## src/rtl/fetch_pc_unit.sv

```systemverilog
// Instruction-fetch front end: PC/IR registers plus a one-entry prefetch buffer driving imem req/ack.
// Optional ack timeout with sticky fetch_err is enabled by defining FETCH_TIMEOUT_EN.
module fetch_pc_unit #(
    parameter int unsigned        DATA_W         = 16,
    parameter int unsigned        ADDR_W         = 16,
    parameter logic [ADDR_W-1:0]  RESET_PC       = 16'h0000,
    parameter int unsigned        TIMEOUT_CYCLES = 16
) (
    input  logic              clk,
    input  logic              rst,
    input  logic [1:0]        PCSrc,
    input  logic              PCWrite,
    input  logic              PCBEqCond,
    input  logic              PCBNqCond,
    input  logic              IRWrite,
    input  logic [DATA_W-1:0] alu_result,
    input  logic [DATA_W-1:0] alu_out,
    input  logic              alu_zero,
    input  logic [DATA_W-1:0] imem_rdata,
    input  logic              imem_ack,
    output logic              imem_req,
    output logic [ADDR_W-1:0] imem_addr,
    output logic [ADDR_W-1:0] pc,
    output logic [DATA_W-1:0] ir,
    output logic [3:0]        opcode,
    output logic [3:0]        func_field,
    output logic              ibuf_valid,
    output logic              fetch_stall,
    output logic              fetch_err
);

    typedef enum logic [1:0] {
        S_LAUNCH = 2'd0,
        S_REQ    = 2'd1,
        S_DROP   = 2'd2,
        S_FULL   = 2'd3
    } state_e;

    state_e            state_q, state_d;
    logic [ADDR_W-1:0] pc_q, pc_d;
    logic [ADDR_W-1:0] addr_q, addr_d;
    logic [ADDR_W-1:0] pc_target_c;
    logic [DATA_W-1:0] ir_q, ir_d;
    logic [DATA_W-1:0] ibuf_q, ibuf_d;
    logic              cond_c, pc_load_c, flush_c, timeout_c;

    // PC control decode; a stalled fetch step must not move the PC.
    assign fetch_stall = IRWrite & (state_q != S_FULL);
    assign cond_c      = PCWrite | (PCBEqCond & alu_zero) | (PCBNqCond & ~alu_zero);
    assign pc_load_c   = ~fetch_stall & cond_c & (PCSrc != 2'b11);
    assign flush_c     = pc_load_c & ~IRWrite;

    always_comb begin
        pc_target_c = pc_q;
        case (PCSrc)
            2'b00:   pc_target_c = ADDR_W'(alu_result);
            2'b01:   pc_target_c = ADDR_W'(alu_out);
            2'b10:   pc_target_c = {pc_q[ADDR_W-1:ADDR_W-4], ir_q[ADDR_W-5:0]};
            default: pc_target_c = pc_q;
        endcase
    end

    assign pc_d = pc_load_c ? pc_target_c : pc_q;
    assign ir_d = (IRWrite && (state_q == S_FULL)) ? ibuf_q : ir_q;

`ifdef FETCH_TIMEOUT_EN
    localparam int unsigned CNT_W = $clog2(TIMEOUT_CYCLES + 1);

    logic [CNT_W-1:0] cnt_q, cnt_d;
    logic             err_q, err_d;

    assign timeout_c = ((state_q == S_REQ) || (state_q == S_DROP)) && !imem_ack
                       && (cnt_q == CNT_W'(TIMEOUT_CYCLES - 1));

    // Wait counter restarts on every state change.
    always_comb begin
        cnt_d = '0;
        err_d = err_q | timeout_c;
        if (((state_q == S_REQ) || (state_q == S_DROP)) && (state_d == state_q)) begin
            cnt_d = cnt_q + CNT_W'(1);
        end
    end

    always_ff @(posedge clk or posedge rst) begin
        if (rst) begin
            cnt_q <= '0;
            err_q <= 1'b0;
        end else begin
            cnt_q <= cnt_d;
            err_q <= err_d;
        end
    end

    assign fetch_err = err_q;
`else
    localparam int unsigned timeout_unused = TIMEOUT_CYCLES;

    assign timeout_c = 1'b0;
    assign fetch_err = 1'b0;
`endif

    // Prefetch FSM next-state.
    always_comb begin
        state_d = state_q;
        addr_d  = addr_q;
        ibuf_d  = ibuf_q;
        case (state_q)
            S_LAUNCH: begin
                addr_d = pc_q;
                if (!flush_c) begin
                    state_d = S_REQ;
                end
            end
            S_REQ: begin
                if (imem_ack) begin
                    if (flush_c) begin
                        state_d = S_LAUNCH;
                    end else begin
                        state_d = S_FULL;
                        ibuf_d  = imem_rdata;
                    end
                end else if (timeout_c) begin
                    state_d = S_LAUNCH;
                end else if (flush_c) begin
                    state_d = S_DROP;
                end
            end
            S_DROP: begin
                if (imem_ack || timeout_c) begin
                    state_d = S_LAUNCH;
                end
            end
            S_FULL: begin
                if (IRWrite || flush_c) begin
                    state_d = S_LAUNCH;
                end
            end
            default: state_d = S_LAUNCH;
        endcase
    end

    always_ff @(posedge clk or posedge rst) begin
        if (rst) begin
            state_q <= S_LAUNCH;
            pc_q    <= RESET_PC;
            addr_q  <= RESET_PC;
            ir_q    <= '0;
            ibuf_q  <= '0;
        end else begin
            state_q <= state_d;
            pc_q    <= pc_d;
            addr_q  <= addr_d;
            ir_q    <= ir_d;
            ibuf_q  <= ibuf_d;
        end
    end

    assign imem_req   = (state_q == S_REQ) || (state_q == S_DROP);
    assign ibuf_valid = (state_q == S_FULL);
    assign imem_addr  = addr_q;
    assign pc         = pc_q;
    assign ir         = ir_q;
    assign opcode     = ir_q[DATA_W-1:DATA_W-4];
    assign func_field = ir_q[3:0];

endmodule

```

## config.mk

```make
export PLATFORM = asap7
export DESIGN_NAME = fetch_pc_unit
export DESIGN_NICKNAME = d
export VERILOG_FILES = /design/src/rtl/fetch_pc_unit.sv
export SDC_FILE = /design/constraint.sdc
export NUM_CORES = 1
export LEC_CHECK = 0
export BUFFER_PORTS_ARGS = -buffer_cell BUFx2_ASAP7_75t_R
export CORE_ASPECT_RATIO = 1.75
export CORE_MARGIN = 1
export CORE_UTILIZATION = 35
export CORNER = BC
export CTS_BUF_LIST = BUFx8_ASAP7_75t_R
export DETAILED_ROUTE_END_ITERATION = 12
export GPL_ROUTABILITY_DRIVEN = 0
export GPL_TIMING_DRIVEN = 0
export SYNTH_ARGS = -nofsm -noshare
export SYNTH_HDL_FRONTEND = slang
export SYNTH_SLANG_ARGS = --single-unit
```

## constraint.sdc

```tcl
# times in ps, capacitances in fF
create_clock -name clk -period 202 [get_ports clk]
set_clock_uncertainty 5 [all_clocks]
set_input_delay 40.4 -clock clk [delete_from_list [all_inputs] [get_ports clk]]
set_output_delay 40.4 -clock clk [all_outputs]
set_load 2 [all_outputs]
```

==> results.py, run 1 <==
metrics = {
    "status": {
        "status": "completed",
    },
    "floorplan": {
        "dieArea_um2": 224.6,
        "rows": 62,
        "die_w_um": 11.77,
        "dieHeight_um": 19.09,
        "start_util": 0.3590,
        "coreArea_um2": 162.7,
        "io_pins": 118,
    },
    "cts": {
        "clockBufferDepth": 2,
        "root_buffer": "BUFx8",
        "numClockSinks": 66,
        "clock_latency_ps": 40,
        "tritoncts": "done",
        "cts.htree.levels": 3,
        "numCtsBuffers": 9,
        "clkTransAtPathRegs_ps": 12,
    },
    "yosys": {
        "async_flop_share": 1.000,
        "synth_cells": 403,
        "ys_warn_count": 1,
        "yosysTopAreaCell": "DFFASRHQNx1",
        "synth-adder-area-share": 0,
        "synth_compound_area_frac": 0.3347,
        "synthFlopType": "DFFASRHQNx1",
        "netlist.area_leader.share": 0.4284,
        "synth.distinct_cells": 28,
        "synthSimpleGateAreaFrac": 0.1178,
        "synth_comb_area_leader": "compound AO/OA/AOI/OAI gates",
        "synth_area_um2": 58.41,
        "post_synth_xor_area_fraction": 0.002746,
        "avgSynthCellArea_um2": 0.1449,
        "yosysSeqAreaShare": 0.4284,
        "synth.area.top_cells": "DFFASRHQNx1 43%, OA21x2 9.1%, NAND2x1 7.8%",
        "synth_seq_cells": 66,
    },
    "place": {
        "place_ws_ps": -8.547,
        "hpwl_um": 1099,
        "port_buffers": 115,
    },
    "power_and_ir_drop": {
        "leakagePower_nw": 36.40,
        "p_per_area_nw_per_um2": 35680,
        "total_power_w": 0.002734,
        "peakVddDrop_v": 0.008451,
    },
    "detailed_routing": {
        "finalWirelength_um": 1289,
        "avgViaCountPerCell": 5.558,
        "avgRoutedWirePerCell_um": 1.766,
        "drc": 0,
        "vias": 4057,
        "first_pass_iters": 4,
        "postRouteAntennaNets": 0,
        "drtIter0Drc": 41,
    },
    "worst_setup_path": {
        "critical_path_arrival_ps": 148,
        "cp-end-kind": "output pin",
        "critPathKind": "reg2out",
        "worstSetupStartpointType": "flop",
        "crit_fanout": 10,
        "cp.required_ps": 157,
    },
    "finish": {
        "syn_to_final_growth_pct": 31.20,
        "final_util": 0.4710,
        "diodes": 0,
        "nets": 659,
        "drive_above_1_share": 0.4851,
    },
    "sta": {
        "fin_ws_ps": 8.742,
        "finalSetupTns_ps": 0,
        "worst_pin_slew_ps": 114.5,
        "period_needed_ps": 193.3,
        "finalSetupViolations": 0,
        "period_share": 0.9567,
        "max_freq_ghz": 5.174,
        "slew_viol_final": 0,
        "rsz0062_at_grt": "false",
        "relSlewSlack": 0.6423,
        "hold_violations": 0,
        "whs_ps": 16.43,
    },
    "global_route": {
        "grt_pass1_vias": 4134,
        "grt_usage": 0.07225,
        "overflow": 0,
        "grt_pass1_wl_um": 1996,
        "grt_start_max_net_pins": 35,
    },
    "flow_run": {
        "drv_cap": 0,
    },
    "hold_path": {
        "min_path_type": "in2reg",
    },
}
## stage by stage
stage,instances,instance area [um^2]
after floorplan,468,61.25
after global placement,707,73.25
after detailed placement,708,73.59
after CTS,730,76.59
after global routing,730,76.63
final,730,76.63
## logic make-up after synthesis
group           after synthesis
simple gates                 73
xor+xnor                      1
buf+inv                     121
compound gates              140
other cells                   2
flops                        66
## what timing repair did
action / in CTS / in global routing
resized for setup: 2 / 2
pin swaps: 1 / 0
hold buffers: 0 / 0
setup endpoints to repair: 12 / 6
setup buffers: 8 / 0
## placed cells by master (no fill, tap or decap)
master       Yosys  final
INVx3            0      2
TIELOx1          1      1
DFFASRHQNx1     66     66
NOR2x2           1      2
INVx2            1      3
AND2x2           2      2
AOI21x1         14     14
OA21x2          52     52
OA211x2         16     16
AND3x1           2      2
BUFx8            0     12
BUFx4f           0      1
BUFx3            8     16
BUFx16f          0      1
INVx1           81     80
BUFx6f           2      2
AO31x2          11     11
NOR3x1           2      2
OA31x2          11     11
OR2x2            1      1
OA22x2           1      1
AO21x1          17     17
AOI211x1         1      1
XOR2x2           1      1
BUFx2           29    141
INVx4            0      1
OR5x1            8      8
AO211x2         17     17
AND2x4           1      1
NAND2x1         52     52
OR3x1            3      3
TIEHIx1          1     66
## state kept, by name, summed over array words and instances (netlist names)
signal     cells
ibuf_q        16
imem_addr     16
ir            16
pc            16
state_q        2
## power by group
part	leakage [nW]	switching [W]	internal, W
combinational	26.2	0.000657	0.000684
clock	2.02	0.000189	0.000276
sequential	8.15	0.0000967	0.000831
total	36.4	0.000943	0.00179
## metal layers
| layer | global-route usage | part of all wire | vias up | wire (um) |
|---|---|---|---|---|
| M7 | 0 | 0 | - | 0 |
| M6 | 0 | 0 | 0 | 0 |
| M5 | 0.03673 | 0.066 | 0 | 85 |
| M4 | 0.03137 | 0.074 | 77 | 96 |
| M3 | 0.1705 | 0.57 | 161 | 730 |
| M2 | 0.1100 | 0.29 | 2173 | 377 |
| M1 | - | - | 1646 | - |
## final timing paths
check / start / to / slack [ps] / cells after the start
hold reg to reg: imem_addr[7] / imem_addr[7] / 44 / 2
max in group asynchronous: rst / ir[13] / 107 / 3
setup reg to reg: state_q[1] / ibuf_q[15] / 12 / 7
setup / recovery: state_q[0] / ibuf_valid / 9 / 4
min in group asynchronous: rst / pc[15] / 19 / 2
hold / removal: imem_rdata[8] / ibuf_q[8] / 16 / 3
## cell usage after synthesis (2+ instances only)
cell type and number:
AOI21x1 14, BUFx2 29, OR3x1 3, DFFASRHQNx1 66
AND2x2 2, BUFx3 8, NOR3x1 2, BUFx6f 2
AO21x1 17, AO211x2 17, OA211x2 16, OA21x2 52
AO31x2 11, AND3x1 2, OA31x2 11, OR5x1 8
INVx1 81, NAND2x1 52
## critical path, stage by stage (launching register included)
cell and delay (ps):
DFFASRHQNx1 42, BUFx6f 18, NOR2x2 10, BUFx4f 18, BUFx2 18
## final cells by class
cell class / instances / area (um^2)
buffer: 37 / 3.003
clock buffer: 12 / 2.100
clock inverter: 4 / 0.2916
fill: 899 / 86.08
inverter: 82 / 3.616
multi-input combinational: 214 / 26.65
sequential: 66 / 25.02
tap: 124 / 3.616
tie: 67 / 2.931
timing repair buffer: 124 / 9.404
(Power assumes the default switching activity.)
==> run 2: changes to the inputs <==
--- a/config.mk
+++ b/config.mk
@@ -14,6 +14,7 @@
 export DETAILED_ROUTE_END_ITERATION = 12
 export GPL_ROUTABILITY_DRIVEN = 0
 export GPL_TIMING_DRIVEN = 0
+export PLACE_DENSITY_LB_ADDON = 0.15
 export SYNTH_ARGS = -nofsm -noshare
 export SYNTH_HDL_FRONTEND = slang
 export SYNTH_SLANG_ARGS = --single-unit
==> constraint.sdc (replaced) <==
# times in ps, capacitances in fF
create_clock -name clk -period 160 [get_ports clk]
set_clock_uncertainty 5 [all_clocks]
set_input_delay 32 -clock clk [delete_from_list [all_inputs] [get_ports clk]]
set_output_delay 32 -clock clk [all_outputs]
set_load 2 [all_outputs]
==> results.py, run 2 (synthesis results as in run 1) <==
metrics = {
    "status": {
        "status": "complete, but fails checks",
        "violations": "setup timing",
    },
    "detailed_routing": {
        "vias": 4166,
        "avgViaCountPerCell": 5.645,
        "postRouteAntennaNets": 0,
        "avgRoutedWirePerCell_um": 1.763,
        "drc": 0,
        "dr_wl_m4_um": 92,
        "dr_wl_m3_um": 722,
        "drtIter0Drc": 87,
        "finalWirelength_um": 1301,
        "first_pass_iters": 4,
        "drt-m2-wl_um": 394,
    },
    "global_route": {
        "grt_pass1_wl_um": 2008,
        "grt_pass1_vias": 4155,
        "grt_start_max_net_pins": 35,
        "overflow": 0,
        "grt_usage": 0.07152,
    },
    "power_and_ir_drop": {
        "peakVddDrop_v": 0.01070,
        "total_power_w": 0.003553,
        "p_per_area_nw_per_um2": 45000,
        "leakagePower_nw": 38.97,
    },
    "finish": {
        "nets": 667,
        "fin_area_um2": 78.95,
        "final_util": 0.4852,
        "final_cell_mix": "121 x BUFx2, 74 x INVx1, 66 x DFFASRHQNx1, 66 x TIEHIx1, 52 x OA21x2",
        "final_common_cell": "BUFx2",
        "syn_to_final_growth_pct": 35.17,
        "diodes": 0,
        "fin_cells": 738,
        "drive_above_1_share": 0.5065,
    },
    "worst_setup_path": {
        "critical_path_arrival_ps": 162,
        "ff2ff_path_depth": 7,
        "worstSetupStartpointType": "flop",
        "crit_fanout": 4,
        "crit_path_max_incr_delay_ps": 42,
        "cpMaxStageDelayCell": "DFFASRHQNx1",
        "cp_cell_sequence": "BUFx6f -> BUFx6f -> BUFx6f -> XOR2x2 -> BUFx3",
        "path_buf_inv": 4,
        "critPathTopFamily": "buffers and inverters",
        "cp.required_ps": 123,
        "path_depth": 5,
        "path_common_cell": "BUFx6f",
        "critPathKind": "reg2out",
        "cp-end-kind": "output pin",
    },
    "cts": {
        "clockBufferDepth": 2,
        "cts.htree.levels": 3,
        "clkTransAtPathRegs_ps": 13,
        "numCtsBuffers": 9,
        "numClockSinks": 66,
        "clock_latency_ps": 41,
        "root_buffer": "BUFx8",
        "hold_buffers": 0,
        "tritoncts": "done",
    },
    "sta": {
        "hold_violations": 0,
        "relSlewSlack": 0.6243,
        "max_freq_ghz": 5.035,
        "slew_viol_final": 0,
        "finalSetupViolations": 36,
        "rsz0062_at_grt": "true",
        "period_share": 1.241,
        "worst_pin_slew_ps": 120.2,
        "period_needed_ps": 198.6,
        "fin_ws_ps": -38.63,
    },
    "floorplan": {
        "coreArea_um2": 162.7,
        "io_pins": 118,
        "start_util": 0.3590,
        "rows": 62,
        "dieArea_um2": 224.6,
        "dieHeight_um": 19.09,
        "die_w_um": 11.77,
    },
    "hold_path": {
        "min_path_type": "in2reg",
        "hold_depth": 3,
    },
    "place": {
        "post_dp_cell_area_um2": 73.82,
        "port_buffers": 115,
        "hpwl_um": 1076,
        "dp_cells": 708,
        "place_ws_ps": -50.34,
    },
    "flow_run": {
        "drv_cap": 0,
    },
}
[run 2: layout make-up]
class | count | area [um^2]
plain buffers | 30 | 3.178
clock buffers | 10 | 1.750
clock inverters | 6 | 0.4957
fillers | 898 | 83.76
inverters | 82 | 3.703
multi-input cells | 214 | 26.90
flip-flops and latches | 66 | 25.02
well taps | 124 | 3.616
tie cells | 67 | 2.931
repair buffers | 139 | 11.36
[run 2: worst paths after layout]
check | startpoint | end | slack [ps]
worst max-delay path | state_q[0] | imem_req | -39
worst max register to register | state_q[0] | ibuf_q[14] | -26
worst min-delay path | imem_rdata[2] | ibuf_q[2] | 7
max in group asynchronous | rst | ir[7] | 79
min in group asynchronous | rst | pc[15] | 10
worst min register to register | imem_addr[4] | imem_addr[4] | 43
[run 2: worst register-to-register path, stage by stage (launching register included)]
cell and delay (ps):
DFFASRHQNx1 42, BUFx6f 17, BUFx6f 13, OR3x1 23
BUFx6f 15, AOI21x1 17, BUFx3 22, OA21x2 18
[run 2: through the flow]
step	TNS (ps)	hold WS (ps)
final	-699.3	6.648
after detailed placement	-1496	42.97
after CTS	-899.6	6.361
after global placement	-3652	43.03
after floorplan	-538.5	38.71
after global routing	-871.9	5.274
[run 2: metal layers]
layer  global-route usage  part of all wire
M6              0.0002889                 0
M3                 0.1648              0.55
M5                0.03403             0.066
M2                 0.1193              0.30
M7               0.002250            0.0031
M4                0.02578             0.071
[run 2: power breakdown]
group / leakage (nW) / internal [W] / switching, W
Clock: 1.88 / 0.000303 / 0.000254
Sequential: 8.15 / 0.00105 / 0.000126
Combinational: 28.9 / 0.000968 / 0.000854
Total: 39.0 / 0.00232 / 0.00123
[run 2: what timing repair did]
item,in CTS,in global routing
setup endpoints to repair,71,70
pin swaps,11,9
resized for setup,41,13
gates cloned,2,0
setup buffers,18,4
==> run 3: changes to the inputs <==
--- a/config.mk
+++ b/config.mk
@@ -15,6 +15,7 @@
 export GPL_ROUTABILITY_DRIVEN = 0
 export GPL_TIMING_DRIVEN = 0
 export PLACE_DENSITY_LB_ADDON = 0.15
+export REMOVE_ABC_BUFFERS = 1
 export SYNTH_ARGS = -nofsm -noshare
 export SYNTH_HDL_FRONTEND = slang
 export SYNTH_SLANG_ARGS = --single-unit
==> results.py, run 3 (synthesis results as in run 1) <==
metrics = {
    "floorplan": {
        "rows": 62,
        "dieArea_um2": 224.6,
        "io_pins": 118,
        "die_w_um": 11.77,
        "start_util": 0.3590,
        "coreArea_um2": 162.7,
        "dieHeight_um": 19.09,
    },
    "detailed_routing": {
        "finalWirelength_um": 1384,
        "avgViaCountPerCell": 5.901,
        "postRouteAntennaNets": 0,
        "avgRoutedWirePerCell_um": 1.930,
        "drtIter0Drc": 68,
        "vias": 4231,
        "drc": 0,
        "first_pass_iters": 4,
    },
    "finish": {
        "drive_above_1_share": 0.4806,
        "diodes": 0,
        "final_cell_mix": "112 x BUFx2, 79 x INVx1, 66 x DFFASRHQNx1, 66 x TIEHIx1, 54 x OA21x2",
        "final_common_cell": "BUFx2",
        "nFillCells": 917,
        "final_util": 0.4742,
        "syn_to_final_growth_pct": 32.10,
        "nets": 646,
    },
    "global_route": {
        "use_m3": 0.1713,
        "overflow": 0,
        "grt_pass1_vias": 4234,
        "grt_usage": 0.07629,
        "grt_pass1_wl_um": 2123,
        "grt_start_max_net_pins": 49,
        "grtUsagem4": 0.02182,
        "use_m2": 0.1307,
        "gr-max-usage-layer": "M3",
    },
    "sta": {
        "slew_viol_final": 0,
        "period_needed_ps": 187.9,
        "whs_ps": 4.007,
        "finalSetupViolations": 43,
        "worst_pin_slew_ps": 132.8,
        "rsz0062_at_grt": "true",
        "fin_ws_ps": -27.92,
        "max_freq_ghz": 5.321,
        "relSlewSlack": 0.5851,
        "period_share": 1.174,
        "hold_violations": 0,
    },
    "worst_setup_path": {
        "critPathKind": "reg2out",
        "r2r_slack_ps": -21,
        "crit_path_max_incr_delay_ps": 52,
        "crit_fanout": 5,
        "cp-end-kind": "output pin",
        "path_common_cell": "BUFx3",
        "cpMaxStageDelayCell": "DFFASRHQNx1",
        "ff2ff_path_depth": 5,
        "worstSetupStartpointType": "flop",
        "cp.required_ps": 123,
        "critical_path_arrival_ps": 151,
        "cp_cell_sequence": "BUFx3 -> XOR2x2 -> BUFx3",
        "worstReg2RegStart": "state_q[0]",
        "rr_endpoint": "ibuf_q[5]",
    },
    "cts": {
        "tritoncts": "done",
        "numClockSinks": 66,
        "clockBufferDepth": 2,
        "clkTransAtPathRegs_ps": 12,
        "clock_latency_ps": 41,
        "numCtsBuffers": 9,
        "cts.htree.levels": 3,
        "hold_buffers": 0,
        "root_buffer": "BUFx8",
    },
    "power_and_ir_drop": {
        "p_seq_frac": 0.339,
        "p_per_area_nw_per_um2": 44910,
        "peakVddDrop_v": 0.01262,
        "p_comb_frac": 0.505,
        "power.internal_w": 0.002240,
        "leakagePower_nw": 37.39,
        "p_sw_w": 0.001225,
        "switching_share": 0.3534,
        "p_clk_frac": 0.155,
    },
    "place": {
        "port_buffers": 116,
        "hpwl_um": 956.2,
    },
    "hold_path": {
        "min_path_type": "in2async",
    },
    "status": {
        "violations": "setup timing",
        "status": "complete, but fails checks",
    },
    "flow_run": {
        "drv_cap": 0,
    },
}
run 3: cell count changes in the layout (fill, tap and decap cells not counted), sizes merged:
cell / delta
BUF: -26
NAND2: +2
OA21: +2
AOI211: +1
run 3: power groups by stage:
stage | clock (W) | combinational [W] | sequential [W]
after floorplan | 0 | 0.00113 | 0.00119
after global placement | 0 | 0.00154 | 0.00120
after detailed placement | 0 | 0.00156 | 0.00120
after CTS | 0.000545 | 0.00175 | 0.00118
after global routing | 0.000563 | 0.00184 | 0.00119
final | 0.000539 | 0.00175 | 0.00118
run 3: repair_timing:
| item | in CTS | in global routing |
|---|---|---|
| setup endpoints to repair | 69 | 68 |
| setup buffers | 23 | 3 |
| resized for setup | 30 | 3 |
| cloned | 5 | 2 |
| pin swaps | 16 | 16 |
run 3: through the flow:
| stage | std cells | setup slack [ps] | power, W | setup TNS, ps | instance area [um^2] |
|---|---|---|---|---|---|
| 2_1_floorplan | 429 | -94.61 | 0.002320 | -3839 | 58.15 |
| 3_3_place_gp | 669 | -152.9 | 0.002744 | -9342 | 70.22 |
| 3_5_place_dp | 670 | -157.5 | 0.002759 | -7057 | 70.55 |
| 4_1_cts | 714 | -28.51 | 0.003477 | -592.7 | 76.85 |
| 5_1_grt | 717 | -32.22 | 0.003590 | -731.5 | 77.16 |
| 6_report | 717 | -27.92 | 0.003465 | -546.1 | 77.16 |
run 3: area by class of cell:
cell class              count  area [um^2]  area share
inverters                  82        3.645     0.04724
repair buffers            143        12.16      0.1576
clock inverters             6       0.3937    0.005102
tie cells                  67        2.931     0.03798
multi-input cells         219        27.64      0.3583
flip-flops and latches     66        25.02      0.3243
well taps                 124        3.616     0.04686
clock buffers              10        1.750     0.02268
run 3: worst max path at each step:
stage,start,end,depth (start not counted)
after floorplan,PCBEqCond,pc[4],4
final,state_q[1],imem_req,3
after global placement,alu_zero,pc[4],5
after detailed placement,alu_zero,pc[4],5
after global routing,state_q[1],imem_req,3
after CTS,state_q[1],imem_req,3
run 3: critical path, delay by kind of cell, from the launching register on:
family	cells	cell delay, ps
DFF	1	52
xor gates and xnor gates	1	24
buffers and inverters	2	34
run 3: per-layer routing:
metal,wire [um],part of all wire,vias to the layer above
M1,-,-,1628
M2,431,0.31,2332
M3,755,0.55,182
M4,83,0.060,89
M5,114,0.082,0
M6,0,0,0
M7,0,0,-
